### config.mk
export PLATFORM = asap7
export DESIGN_NAME = pen_pixel_writer
export DESIGN_NICKNAME = d
export VERILOG_FILES = /design/src/rtl/pen_pkg.sv /design/src/rtl/pen_avg4.sv /design/src/rtl/pen_pixel_writer.sv
export SDC_FILE = /design/constraint.sdc
export NUM_CORES = 1
export LEC_CHECK = 0
export BUFFER_PORTS_ARGS = -buffer_cell BUFx2_ASAP7_75t_R
export CAP_MARGIN = 0
export CORE_MARGIN = 1.2
export CORE_UTILIZATION = 45
export CORNER = BC
export DETAILED_ROUTE_END_ITERATION = 12
export GPL_TIMING_DRIVEN = 0
export PLACE_DENSITY = 0.71
export SLEW_MARGIN = 15
export SYNTH_ARGS = -nofsm -noshare
export SYNTH_HDL_FRONTEND = slang
export SYNTH_SLANG_ARGS = --single-unit
### constraint.sdc
# times in ps, capacitances in fF
create_clock -name clk -period 1093 [get_ports clk]
set_input_delay 273.25 -clock clk [delete_from_list [all_inputs] [get_ports clk]]
set_output_delay 273.25 -clock clk [all_outputs]
set_load 2 [all_outputs]
### src/rtl/pen_pkg.sv
// Shared constants for the pen pixel writer: screen geometry, the no-blob marker,
// camera-to-screen scale factor and FSM state encodings.
package pen_pkg;

  localparam int SCR_W = 640;
  localparam int SCR_H = 480;

  localparam logic [9:0] NO_BLOB = 10'h3FF;

  // Camera 1024x768 maps onto 640x480 as *5/8 on both axes.
  localparam logic [12:0] SCALE_MUL = 13'd5;
  localparam int          SCALE_SHR = 3;

  localparam logic [1:0] ST_IDLE  = 2'd0;
  localparam logic [1:0] ST_SCALE = 2'd1;
  localparam logic [1:0] ST_ADDR  = 2'd2;
  localparam logic [1:0] ST_WRITE = 2'd3;

  function automatic logic [9:0] scale_clamp(input logic [9:0] v, input logic [9:0] lim);
    logic [12:0] p;
    logic [9:0]  s;
    p = 13'(v) * SCALE_MUL;
    s = 10'(p >> SCALE_SHR);
    return (s > lim) ? lim : s;
  endfunction

endpackage

### src/rtl/pen_avg4.sv
// 4-sample moving average on both axes; flush empties the window, shift pushes a sample.
// Outputs are registered-state derived (no input-to-output path); fill saturates at 4.
module pen_avg4 (
  input  logic       clk,
  input  logic       reset,
  input  logic       flush_i,
  input  logic       shift_i,
  input  logic [9:0] x_i,
  input  logic [9:0] y_i,
  output logic [9:0] avg_x_o,
  output logic [9:0] avg_y_o,
  output logic [2:0] fill_o,
  output logic       full_o
);

  logic [3:0][9:0] xs_q, xs_d;
  logic [3:0][9:0] ys_q, ys_d;
  logic [2:0]      fill_q, fill_d;
  logic [11:0]     sum_x, sum_y;

  always_comb begin
    xs_d   = xs_q;
    ys_d   = ys_q;
    fill_d = fill_q;
    if (flush_i) begin
      fill_d = 3'd0;
    end else if (shift_i) begin
      xs_d = {xs_q[2:0], x_i};
      ys_d = {ys_q[2:0], y_i};
      if (fill_q != 3'd4) fill_d = fill_q + 3'd1;
    end
  end

  always_ff @(posedge clk) begin
    if (reset) begin
      xs_q   <= '0;
      ys_q   <= '0;
      fill_q <= 3'd0;
    end else begin
      xs_q   <= xs_d;
      ys_q   <= ys_d;
      fill_q <= fill_d;
    end
  end

  assign sum_x = 12'(xs_q[0]) + 12'(xs_q[1]) + 12'(xs_q[2]) + 12'(xs_q[3]);
  assign sum_y = 12'(ys_q[0]) + 12'(ys_q[1]) + 12'(ys_q[2]) + 12'(ys_q[3]);

  assign avg_x_o = 10'(sum_x >> 2);
  assign avg_y_o = 10'(sum_y >> 2);
  assign fill_o  = fill_q;
  assign full_o  = (fill_q == 3'd4);

endmodule

### src/rtl/pen_pixel_writer.sv
// Turns filtered pen samples into single-pixel framebuffer writes; wr_req rises 3 cycles after
// the accepting strobe and is held until wr_ack, with samples arriving while busy counted as drops.
module pen_pixel_writer #(
  parameter int                  SCR_W      = pen_pkg::SCR_W,
  parameter int                  SCR_H      = pen_pkg::SCR_H,
  parameter int                  ADDR_W     = 19,
  parameter int                  COLOUR_W   = 4,
  parameter logic [COLOUR_W-1:0] PEN_COLOUR = 4'hF
) (
  input  logic                clk,
  input  logic                reset,
  input  logic                cam_valid,
  input  logic [9:0]          cam_x,
  input  logic [9:0]          cam_y,
  input  logic                enable,
  output logic                wr_req,
  output logic [ADDR_W-1:0]   wr_addr,
  output logic [COLOUR_W-1:0] wr_data,
  input  logic                wr_ack,
  output logic                pen_down,
  output logic [7:0]          drop_count
);

  import pen_pkg::*;

  logic [1:0]        state_q, state_d;
  logic [9:0]        sx_q, sx_d, sy_q, sy_d;
  logic [ADDR_W-1:0] wr_addr_q, wr_addr_d;
  logic [ADDR_W-1:0] last_addr_q, last_addr_d;
  logic              last_vld_q, last_vld_d;
  logic              wr_req_q, wr_req_d;
  logic [7:0]        drop_q, drop_d;

  logic              idle, no_blob, accept, flush, shift;
  logic [9:0]        avg_x, avg_y;
  logic [2:0]        fill;
  logic              full;
  logic [ADDR_W-1:0] addr_c;

  assign idle    = (state_q == ST_IDLE);
  assign no_blob = (cam_x == NO_BLOB) || (cam_y == NO_BLOB);
  assign accept  = cam_valid && enable && idle;
  // Disabling drawing acts like a no-blob sample every cycle.
  assign flush   = !enable || (accept && no_blob);
  assign shift   = accept && !no_blob;

  pen_avg4 u_avg (
    .clk     (clk),
    .reset   (reset),
    .flush_i (flush),
    .shift_i (shift),
    .x_i     (cam_x),
    .y_i     (cam_y),
    .avg_x_o (avg_x),
    .avg_y_o (avg_y),
    .fill_o  (fill),
    .full_o  (full)
  );

  // y*640 + x as (y<<9) + (y<<7) + x
  assign addr_c = (ADDR_W'(sy_q) << 9) + (ADDR_W'(sy_q) << 7) + ADDR_W'(sx_q);

  always_comb begin
    state_d     = state_q;
    sx_d        = sx_q;
    sy_d        = sy_q;
    wr_addr_d   = wr_addr_q;
    wr_req_d    = wr_req_q;
    last_addr_d = last_addr_q;
    last_vld_d  = last_vld_q;
    drop_d      = drop_q;

    if (cam_valid && enable && !idle && drop_q != 8'hFF) drop_d = drop_q + 8'd1;
    if (flush) last_vld_d = 1'b0;

    case (state_q)
      ST_IDLE: begin
        // The shift this cycle completes the window when fill is already 3 or 4.
        if (shift && fill >= 3'd3) state_d = ST_SCALE;
      end
      ST_SCALE: begin
        sx_d    = scale_clamp(avg_x, 10'(SCR_W - 1));
        sy_d    = scale_clamp(avg_y, 10'(SCR_H - 1));
        state_d = ST_ADDR;
      end
      ST_ADDR: begin
        if (last_vld_q && addr_c == last_addr_q) begin
          state_d = ST_IDLE;
        end else begin
          wr_addr_d = addr_c;
          wr_req_d  = 1'b1;
          state_d   = ST_WRITE;
        end
      end
      default: begin
        if (wr_ack) begin
          wr_req_d    = 1'b0;
          last_addr_d = wr_addr_q;
          last_vld_d  = 1'b1;
          state_d     = ST_IDLE;
        end
      end
    endcase
  end

  always_ff @(posedge clk) begin
    if (reset) begin
      state_q     <= ST_IDLE;
      sx_q        <= '0;
      sy_q        <= '0;
      wr_addr_q   <= '0;
      wr_req_q    <= 1'b0;
      last_addr_q <= '0;
      last_vld_q  <= 1'b0;
      drop_q      <= 8'd0;
    end else begin
      state_q     <= state_d;
      sx_q        <= sx_d;
      sy_q        <= sy_d;
      wr_addr_q   <= wr_addr_d;
      wr_req_q    <= wr_req_d;
      last_addr_q <= last_addr_d;
      last_vld_q  <= last_vld_d;
      drop_q      <= drop_d;
    end
  end

  assign wr_req     = wr_req_q;
  assign wr_addr    = wr_addr_q;
  assign wr_data    = PEN_COLOUR;
  assign pen_down   = full;
  assign drop_count = drop_q;

endmodule

After elaboration in Yosys (flattened, before gate mapping) --
Cells that the tools add are included.
Word-level totals: register bits 153, input port bits 25
Cells by class: add/sub/neg operators 10, multipliers 2, $lt $le $gt $ge 3, equality and inequality tests 10, mux-type cells 12, bitwise operators 4, reduce and logical (&&, ||, !) cells 25
Operators with widths (count):
- $add 12x10->12 | 4
- $mul 10x3->13 const B | 2
- $add 10x10->11 | 2
- $eq 10x10->1 const B | 2
- $mux 10 | 2
- $add 19x10->19 | 1
- $add 19x17->19 | 1
- $eq 19x19->1 | 1
- $gt 10x10->1 const B | 1
- $gt 10x9->1 const B | 1
- $reduce_and 2->1 | 5
- $add 8x1->8 const B | 1
- $logic_and 1x1->1 | 8
- $ne 8x8->1 const B | 1
- $mux 2 | 3
- $pmux 2 s3 | 1
- $mux 1 | 5
- $not 1->1 | 4
- $reduce_bool 4->1 | 1
- $reduce_or 2->1 | 2
- $add 3x1->3 const B | 1
- $eq 3x3->1 const B | 1
- $ge 3x2->1 const B | 1
- $logic_not 1->1 | 3
- 11 further kinds | 12

Logic depth before layout (Yosys ltp) --
Gate-level depths: netlist (run 1).
word-level depth 7, depth in mapped cells 28, depth with buffers taken out 28

Modules after synthesis --
From an unflattened synthesis (run 1), not the netlist that was laid out.
Unflattened totals: cells, all modules 1177, area, all modules 146.558 um^2
Modules (own cells, without submodules):
- pen_avg4 | instances 1, cells an instance 579, area an instance 73.527 um^2
- pen_pixel_writer | instances 1, cells an instance 598, area an instance 73.031 um^2

Worst setup path before layout (run 1) --
Ideal clock, no wire load.
kind register to register, start point register u_avg.ys_q[0] in the netlist's numbering, end point register sy_q[0], setup time 15.2 ps, arrival 657.2 ps, path slack 420.6 ps, cell stages (with the launch flop) 27, path buffers 1, clock period less this slack 672.4 ps, path through DFFHQNx1 -> OR2x2 -> MAJx2 -> MAJx2 -> MAJx2 -> MAJx2 -> MAJx2 -> MAJx2 -> MAJx2 -> MAJx2 -> FAx1 -> INVx1 -> FAx1 -> BUFx3 -> XOR2x2 -> XNOR2x2 -> OR3x2 -> OA21x2 -> INVx1 -> FAx1 -> INVx1 -> NOR3x1 -> OR5x1 -> MAJx2 -> AO221x1 -> AOI21x1 -> OA211x2
Between the ends: word-level cells in the longest chain between the ends 6
RTL lines:
- from (decl) | RTL line pen_avg4.sv:17 | logic [3:0][9:0] ys_q, ys_d;
- from (signal assigned) | RTL line pen_avg4.sv:41 | ys_q <= ys_d;
- $add 10x10->11 (*) | RTL line pen_avg4.sv:47 | assign sum_y = 12'(ys_q[0]) + 12'(ys_q[1]) + 12'(ys_q[2]) + 12'(ys_q[3]);
- $add 12x10->12 (*) (2 in a row) | RTL line pen_avg4.sv:47
- $mul 10x3->13 (*) | RTL line pen_pkg.sv:22 | p = 13'(v) * SCALE_MUL;
- $gt 10x9->1 | RTL line pen_pkg.sv:24 | return (s > lim) ? lim : s;
- $mux 10 (*) | RTL line pen_pkg.sv:24
- to (signal assigned) | RTL line pen_pixel_writer.sv:119 | sy_q <= sy_d;
- to (decl) | RTL line pen_pixel_writer.sv:27 | logic [9:0] sx_q, sx_d, sy_q, sy_d;
Every way passes the cells marked *; elsewhere a longest branch is shown, timed or not. A chain may end at the register's enable or synchronous reset.

Final worst setup path (run 1) --
Ends and elaborated chain as after synthesis.

==> impl_metrics.py, run 1 <==
metrics = {
    "cells_and_area": {
        "multi_input_area_um2": 88.0,
        "fin_util_pct": 50.4,
        "num-fill-cells": 1548,
        "n_antenna_cell": 0,
        "fin_nets": 1244,
        "drive_gt1_share_pct": 44.5,
        "mostFrequentLayoutCells": "INVx1, DFFHQNx1, NAND2x1",
        "fin_cells": 1322,
        "area.sequential_um2": 44.3,
        "syn2layout_area_growth_pct": 9.47,
    },
    "timing": {
        "tns_ps": 0,
        "finalHoldViolCount": 0,
        "finalMaxSlewViolations": 0,
        "skew_ps": 5.84,
        "max_slew.worst_pin.slew_ps": 127,
        "rsz0062_at_grt": "no",
        "relSlewSlack_pct": 60.4,
        "fmax_ghz": 1.40,
        "final.min_clock_period_ps": 716,
        "post-route-period-util_pct": 65.5,
        "setup_viol": 0,
    },
    "outcome": {
        "status": "finished clean",
    },
    "global_route": {
        "grt_use_total_pct": 7.58,
        "gr-total-overflow": 0,
        "grt_max_degree": 17,
        "grt_pass1_vias": 8770,
        "grt_pass1_wl_mm": 4.12,
    },
    "yosys": {
        "synthCells": 1104,
        "synth_cell_type_count": 44,
        "netlist_area_um2": 144,
        "yosysSeqAreaShare_pct": 30.8,
        "synth_seq_cells": 152,
        "ys.warnings.count": 1,
        "ys_async_sr_fraction_pct": 0,
        "ys.flop_type": "DFFHQNx1",
        "syn_area_per_cell_um2": 0.131,
    },
    "detailed_routing": {
        "vias": 9347,
        "drtIter0Drc": 246,
        "wl_per_cell_um": 1.91,
        "avgViaCountPerCell": 7.07,
        "postRouteAntennaNets": 0,
        "dr.pass1.iters": 4,
        "drcViolationCount": 0,
        "drt-total-wl_mm": 2.53,
    },
    "clock_network": {
        "clk_pin_slew_ps": 13,
        "cts.path.max_buffers": 2,
        "cts.sinks": 152,
        "cts_tree": "built",
        "htree_levels": 4,
        "cts_resized": 0,
        "cts-buffers-inserted": 17,
        "cts_setup_buffers": 0,
        "cts_hold_buf": 0,
        "cts_root_buf": "BUFx4",
        "clk_latency_ps": 66,
    },
    "placement": {
        "portBuffers": 53,
        "place_inst": 1290,
        "dp_hpwl_mm": 2.01,
        "gp_congestion": 0.537,
    },
    "floorplan": {
        "dieArea_um2": 412,
        "ioPinCount": 58,
        "start_util_pct": 46.1,
        "die_x_um": 20.3,
        "core_area_um2": 313,
        "core.rowCount": 65,
        "fp.dieH_um": 20.3,
    },
    "critical_path": {
        "cp-end-kind": "register",
        "worstSetupPathType": "reg -> reg",
        "crit_fanout": 8,
        "critical_path_required_ps": 1147,
        "critPathLaunchType": "register",
        "arrival_ps": 770,
    },
    "pwr": {
        "power_leakage_uw": 0.113,
        "total_power_uw": 771,
        "ir_drop_v": 0.00145,
        "p_per_area_nw_per_um2": 4890,
    },
    "flow_run": {
        "drv_cap": 0,
    },
    "min_path": {
        "hold_class": "reg -> reg",
    },
}
## area by class of cell
class / count / share of cell area [%]
buffer: 66 / 3.18
clock buffer: 25 / 3.35
clock inverter: 7 / 0.360
inverter: 154 / 4.29
multi-input combinational: 731 / 55.8
sequential: 152 / 28.1
tap: 130 / 2.40
tie: 4 / 0.111
timing repair buffer: 53 / 2.45
## layer usage
layer / track usage, % / wire [um]
M7: 0 / 0
M3: 15.4 / 1240
M6: 0 / 0
M5: 1.19 / 34
M4: 2.28 / 188
M2: 17.9 / 1070
## worst max-delay path, stage by stage, from the launching register on
cell	delay, ps
DFFHQNx1	48
OR2x2	23
MAJx2	20
MAJx2	22
MAJx2	21
MAJx2	22
MAJx2	21
MAJx2	22
MAJx2	21
MAJx2	23
FAx1	61
INVx1	14
FAx1	55
BUFx3	23
XOR2x2	31
XNOR2x2	28
OR3x2	30
OA21x2	19
INVx1	10
FAx1	26
INVx1	16
NOR3x1	9
OR5x1	39
MAJx2	25
AO221x1	24
AOI21x1	19
OA211x2	25
## registers in the layout, indices dropped and copies added (netlist names), 2 cells and up
name and cells:
u_avg.xs_q 40, u_avg.ys_q 40, last_addr_q 19, wr_addr 19, sx_q 10, sy_q 9
drop_count 8, u_avg.fill_o 3, state_q 2
## kinds of logic after synthesis
kind of cell	count (synthesis)	synth area share, %
flip-flops	152	30.8
AO/OA/AOI/OAI	234	19.2
other	1	0.0304
AND/OR/NAND/NOR	288	18.2
buffers and inverters	220	8.17
adder cells (fa/ha/maj)	88	10.0
XOR/XNOR	121	13.5
## through the flow
stage               instance area, um2  setup WS (ps)  hold WS (ps)
finish                             158            377          46.9
global route                       158            353          48.4
CTS                                158            370          46.7
detailed placement                 152            373          46.0
global placement                   152            375          45.3
floorplan                          144            421          42.4
## Yosys cell counts (8+ instances only)
library cell | n | area [um2]
INVx1 | 152 | 6.65
XOR2x2 | 39 | 6.25
OR3x1 | 16 | 1.40
OA211x2 | 133 | 15.5
NOR2x1 | 28 | 2.45
BUFx2 | 60 | 4.37
NAND2x1 | 146 | 12.8
FAx1 | 40 | 8.16
AOI21x1 | 8 | 0.933
AND3x1 | 19 | 1.66
AND2x2 | 25 | 2.19
DFFHQNx1 | 152 | 44.3
AND4x1 | 10 | 1.02
XNOR2x2 | 74 | 11.9
AO21x1 | 30 | 2.62
AO22x1 | 9 | 1.18
OR2x2 | 20 | 1.75
OA21x2 | 20 | 2.04
MAJx2 | 48 | 6.30
## where the power goes
group | switching [uW] | internal, uW
registers | 7.87 | 220
logic | 149 | 167
clock network | 87.4 | 139
total | 244 | 527
## final timing paths
| kind | startpoint | end | slack, ps | cells after the start |
|---|---|---|---|---|
| setup reg to reg | u_avg.ys_q[0] | sy_q[0] | 377 | 26 |
| hold / removal | last_vld_q | last_vld_q | 47 | 2 |
| hold reg to reg | last_vld_q | last_vld_q | 47 | 2 |
| setup / recovery | u_avg.ys_q[0] | sy_q[0] | 377 | 26 |
No activity file was read; power rests on OpenSTA's default activity.
==> run 2: changes to the inputs <==
--- a/config.mk
+++ b/config.mk
@@ -5,6 +5,7 @@
 export SDC_FILE = /design/constraint.sdc
 export NUM_CORES = 1
 export LEC_CHECK = 0
+export ABC_AREA = 1
 export BUFFER_PORTS_ARGS = -buffer_cell BUFx2_ASAP7_75t_R
 export CAP_MARGIN = 0
 export CORE_MARGIN = 1.2
==> constraint.sdc (replaced) <==
# times in ps, capacitances in fF
create_clock -name clk -period 690 [get_ports clk]
set_input_delay 172.5 -clock clk [delete_from_list [all_inputs] [get_ports clk]]
set_output_delay 172.5 -clock clk [all_outputs]
set_load 2 [all_outputs]
==> run 2 against run 1 <==
  * Non-clock buffer count down 20
  * Largest cell class unchanged
  * Clock power grew 70%
  * Maximum frequency is 15% higher
  * Clock skew about the same
  * Highest routed layer unchanged
  * Total power rose by 110%
==> impl_metrics.py, run 2 <==
metrics = {
    "clock_network": {
        "cts_hold_buf": 0,
        "cts_setup_buffers": 0,
        "clk_latency_ps": 65,
        "cts-buffers-inserted": 17,
        "cts.path.max_buffers": 2,
        "cts_tree": "built",
        "htree_levels": 4,
        "cts_root_buf": "BUFx4",
        "cts_resized": 0,
        "cts.sinks": 152,
        "clk_pin_slew_ps": 12,
    },
    "detailed_routing": {
        "vias": 9187,
        "drtIter0Drc": 130,
        "dr.pass1.iters": 4,
        "wl_per_cell_um": 1.80,
        "postRouteAntennaNets": 0,
        "drcViolationCount": 0,
        "drt-total-wl_mm": 2.46,
        "avgViaCountPerCell": 6.71,
    },
    "min_path": {
        "hold_class": "reg -> reg",
        "hold-path-cell-count": 1,
        "holdCritStartpoint": "u_avg.xs_q[12]",
        "hold_end": "u_avg.xs_q[22]",
    },
    "floorplan": {
        "die_x_um": 20.3,
        "core_area_um2": 313,
        "ioPinCount": 58,
        "dieArea_um2": 411,
        "start_util_pct": 46.0,
        "core.rowCount": 65,
        "fp.dieH_um": 20.3,
    },
    "yosys": {
        "ys_top_cells_by_area": "DFFHQNx1, OA21x2, AOI21x1",
        "ys.flop_type": "DFFHQNx1",
        "synthCells": 1153,
        "synth_top_area_share_pct": 30.8,
        "synth.most_common_cell": "INVx1",
        "yosysTopAreaCell": "DFFHQNx1",
        "syn_area_per_cell_um2": 0.125,
        "synth_cell_type_count": 36,
        "ys_async_sr_fraction_pct": 0,
        "yosysSeqAreaShare_pct": 30.8,
        "synth_seq_cells": 152,
        "synth_common_cells": "INVx1, DFFHQNx1, OA21x2",
        "ys.warnings.count": 1,
        "netlist_area_um2": 144,
    },
    "global_route": {
        "grt_pass1_vias": 8746,
        "grt_max_degree": 17,
        "grt_pass1_wl_mm": 4.10,
        "gr-total-overflow": 0,
        "grt_use_total_pct": 7.58,
    },
    "timing": {
        "finalHoldViolCount": 0,
        "skew_ps": 5.81,
        "relSlewSlack_pct": 65.0,
        "tns_ps": 0,
        "final.min_clock_period_ps": 625,
        "fmax_ghz": 1.60,
        "max_slew.worst_pin.slew_ps": 112,
        "post-route-period-util_pct": 90.6,
        "setup_viol": 0,
        "rsz0062_at_grt": "no",
        "whs_ps": 35.1,
        "finalMaxSlewViolations": 0,
    },
    "critical_path": {
        "worstSetupPathType": "reg -> reg",
        "critical_path_required_ps": 741,
        "r2r-start": "u_avg.ys_q[0]",
        "crit_fanout": 7,
        "arrival_ps": 676,
        "regToRegEndpoint": "sy_q[5]",
        "rr_worst_depth": 26,
        "cp-end-kind": "register",
        "critPathLaunchType": "register",
        "rrSetupSlack_ps": 65,
    },
    "pwr": {
        "p_sw_share_pct": 38.1,
        "pwr-share-clk_pct": 24.0,
        "seq_power_share_pct": 25.8,
        "ir_drop_v": 0.00315,
        "p_sw_uw": 611,
        "p_int_uw": 992,
        "p_per_area_nw_per_um2": 10200,
        "power_frac_comb_pct": 50.2,
        "total_power_uw": 1600,
        "power_leakage_uw": 0.103,
    },
    "cells_and_area": {
        "fin_nets": 1292,
        "n_antenna_cell": 0,
        "reg_top3": "u_avg.xs_q: 40 flops, u_avg.ys_q: 40 flops",
        "syn2layout_area_growth_pct": 9.78,
        "num-fill-cells": 1605,
        "final_common_cell": "INVx1",
        "drive_gt1_share_pct": 34.8,
        "mostFrequentLayoutCells": "INVx1, DFFHQNx1, OA21x2",
    },
    "placement": {
        "portBuffers": 52,
        "gp_congestion": 0.538,
        "dp_hpwl_mm": 2.00,
    },
    "flow_run": {
        "drv_cap": 0,
    },
    "outcome": {
        "status": "finished clean",
    },
}
==> run 2: changes by cell type after synthesis, sizes merged, moves of 42 or more <==
cell / before / now
NOR2: 29 / 76
XNOR2: 81 / 35
OA21: 20 / 137
NAND2: 146 / 80
MAJ: 48 / 6
AO21: 30 / 85
AOI21: 8 / 108
OA211: 133 / 8
==> run 2: cell type report <==
class                           count  area, um2  area share, %
Clock inverter                      5      0.423          0.268
Inverter                          194       8.62           5.46
Clock buffer                       27       5.92           3.75
Tap cell                          130       3.79           2.40
Multi-Input combinational cell    759       87.3           55.3
Timing Repair Buffer               52       3.79           2.40
Sequential cell                   152       44.3           28.1
Tie cell                            4      0.175          0.111
Buffer                             47       3.44           2.18
==> run 2: worst max-delay path by stage <==
stage                  start      end  slack (ps)
6_report       u_avg.ys_q[0]  sy_q[5]          65
2_1_floorplan  u_avg.ys_q[0]  sy_q[0]         103
5_1_grt        u_avg.ys_q[0]  sy_q[2]          38
4_1_cts        u_avg.ys_q[0]  sy_q[5]          61
3_3_place_gp   u_avg.ys_q[0]  sy_q[0]          64
3_5_place_dp   u_avg.ys_q[0]  sy_q[1]          59
==> run 2: per-layer routing <==
metal / global-route usage, % / vias to the layer above / wire length [um]
M3: 15.3 / 303 / 1210
M2: 18.0 / 5083 / 1050
M7: 0 / - / 0
M4: 2.22 / 39 / 165
M1: - / 3762 / -
M6: 0 / 0 / 0
M5: 1.33 / 0 / 35
==> run 2: kinds of logic (layout without fill, tap and decap cells) <==
kind of cell	Yosys count	after routing	share of synthesized area (%)
compound gates	398	398	29.6
xor+xnor	103	103	11.5
fa+ha+maj	46	46	6.23
buf+inv	241	325	8.39
flops	152	152	30.8
other cells	1	4	0.0304
simple gates	212	212	13.4
==> run 2: per-stage QoR <==
step	area, um2	instances	util, %	worst slack, ps
final	158	1370	50.5	64.7
after global routing	158	1370	50.5	37.7
after CTS	158	1370	50.5	60.8
after detailed placement	151	1338	48.4	59.1
after global placement	151	1338	48.4	63.6
after floorplan	144	1156	-	103
==> run 2: power groups by stage <==
| stage | Sequential (uW) | Clock (uW) | Combinational [uW] |
|---|---|---|---|
| floorplan | 420 | 0 | 747 |
| global placement | 423 | 0 | 804 |
| detailed placement | 424 | 0 | 811 |
| CTS | 413 | 386 | 812 |
| global route | 415 | 398 | 847 |
| finish | 413 | 385 | 805 |
==> run 2: worst max-delay path, cell delays in order, from the launching register on <==
cell and delay (ps):
DFFHQNx1 49, NOR2x1 24, FAx1 29, OA211x2 27
AOI21x1 9, AND2x2 18, OA22x2 20, XOR2x2 27
FAx1 59, XOR2x1 32, INVx1 17, XOR2x2 41
XNOR2x2 31, FAx1 17, INVx1 19, NAND2x1 18
INVx1 10, OAI21x1 11, OAI21x1 14, FAx1 31
MAJx2 27, AOI21x1 8, XOR2x2 27, NOR2x1 13
NAND2x1 11, NAND2x1 8, AOI21x1 9
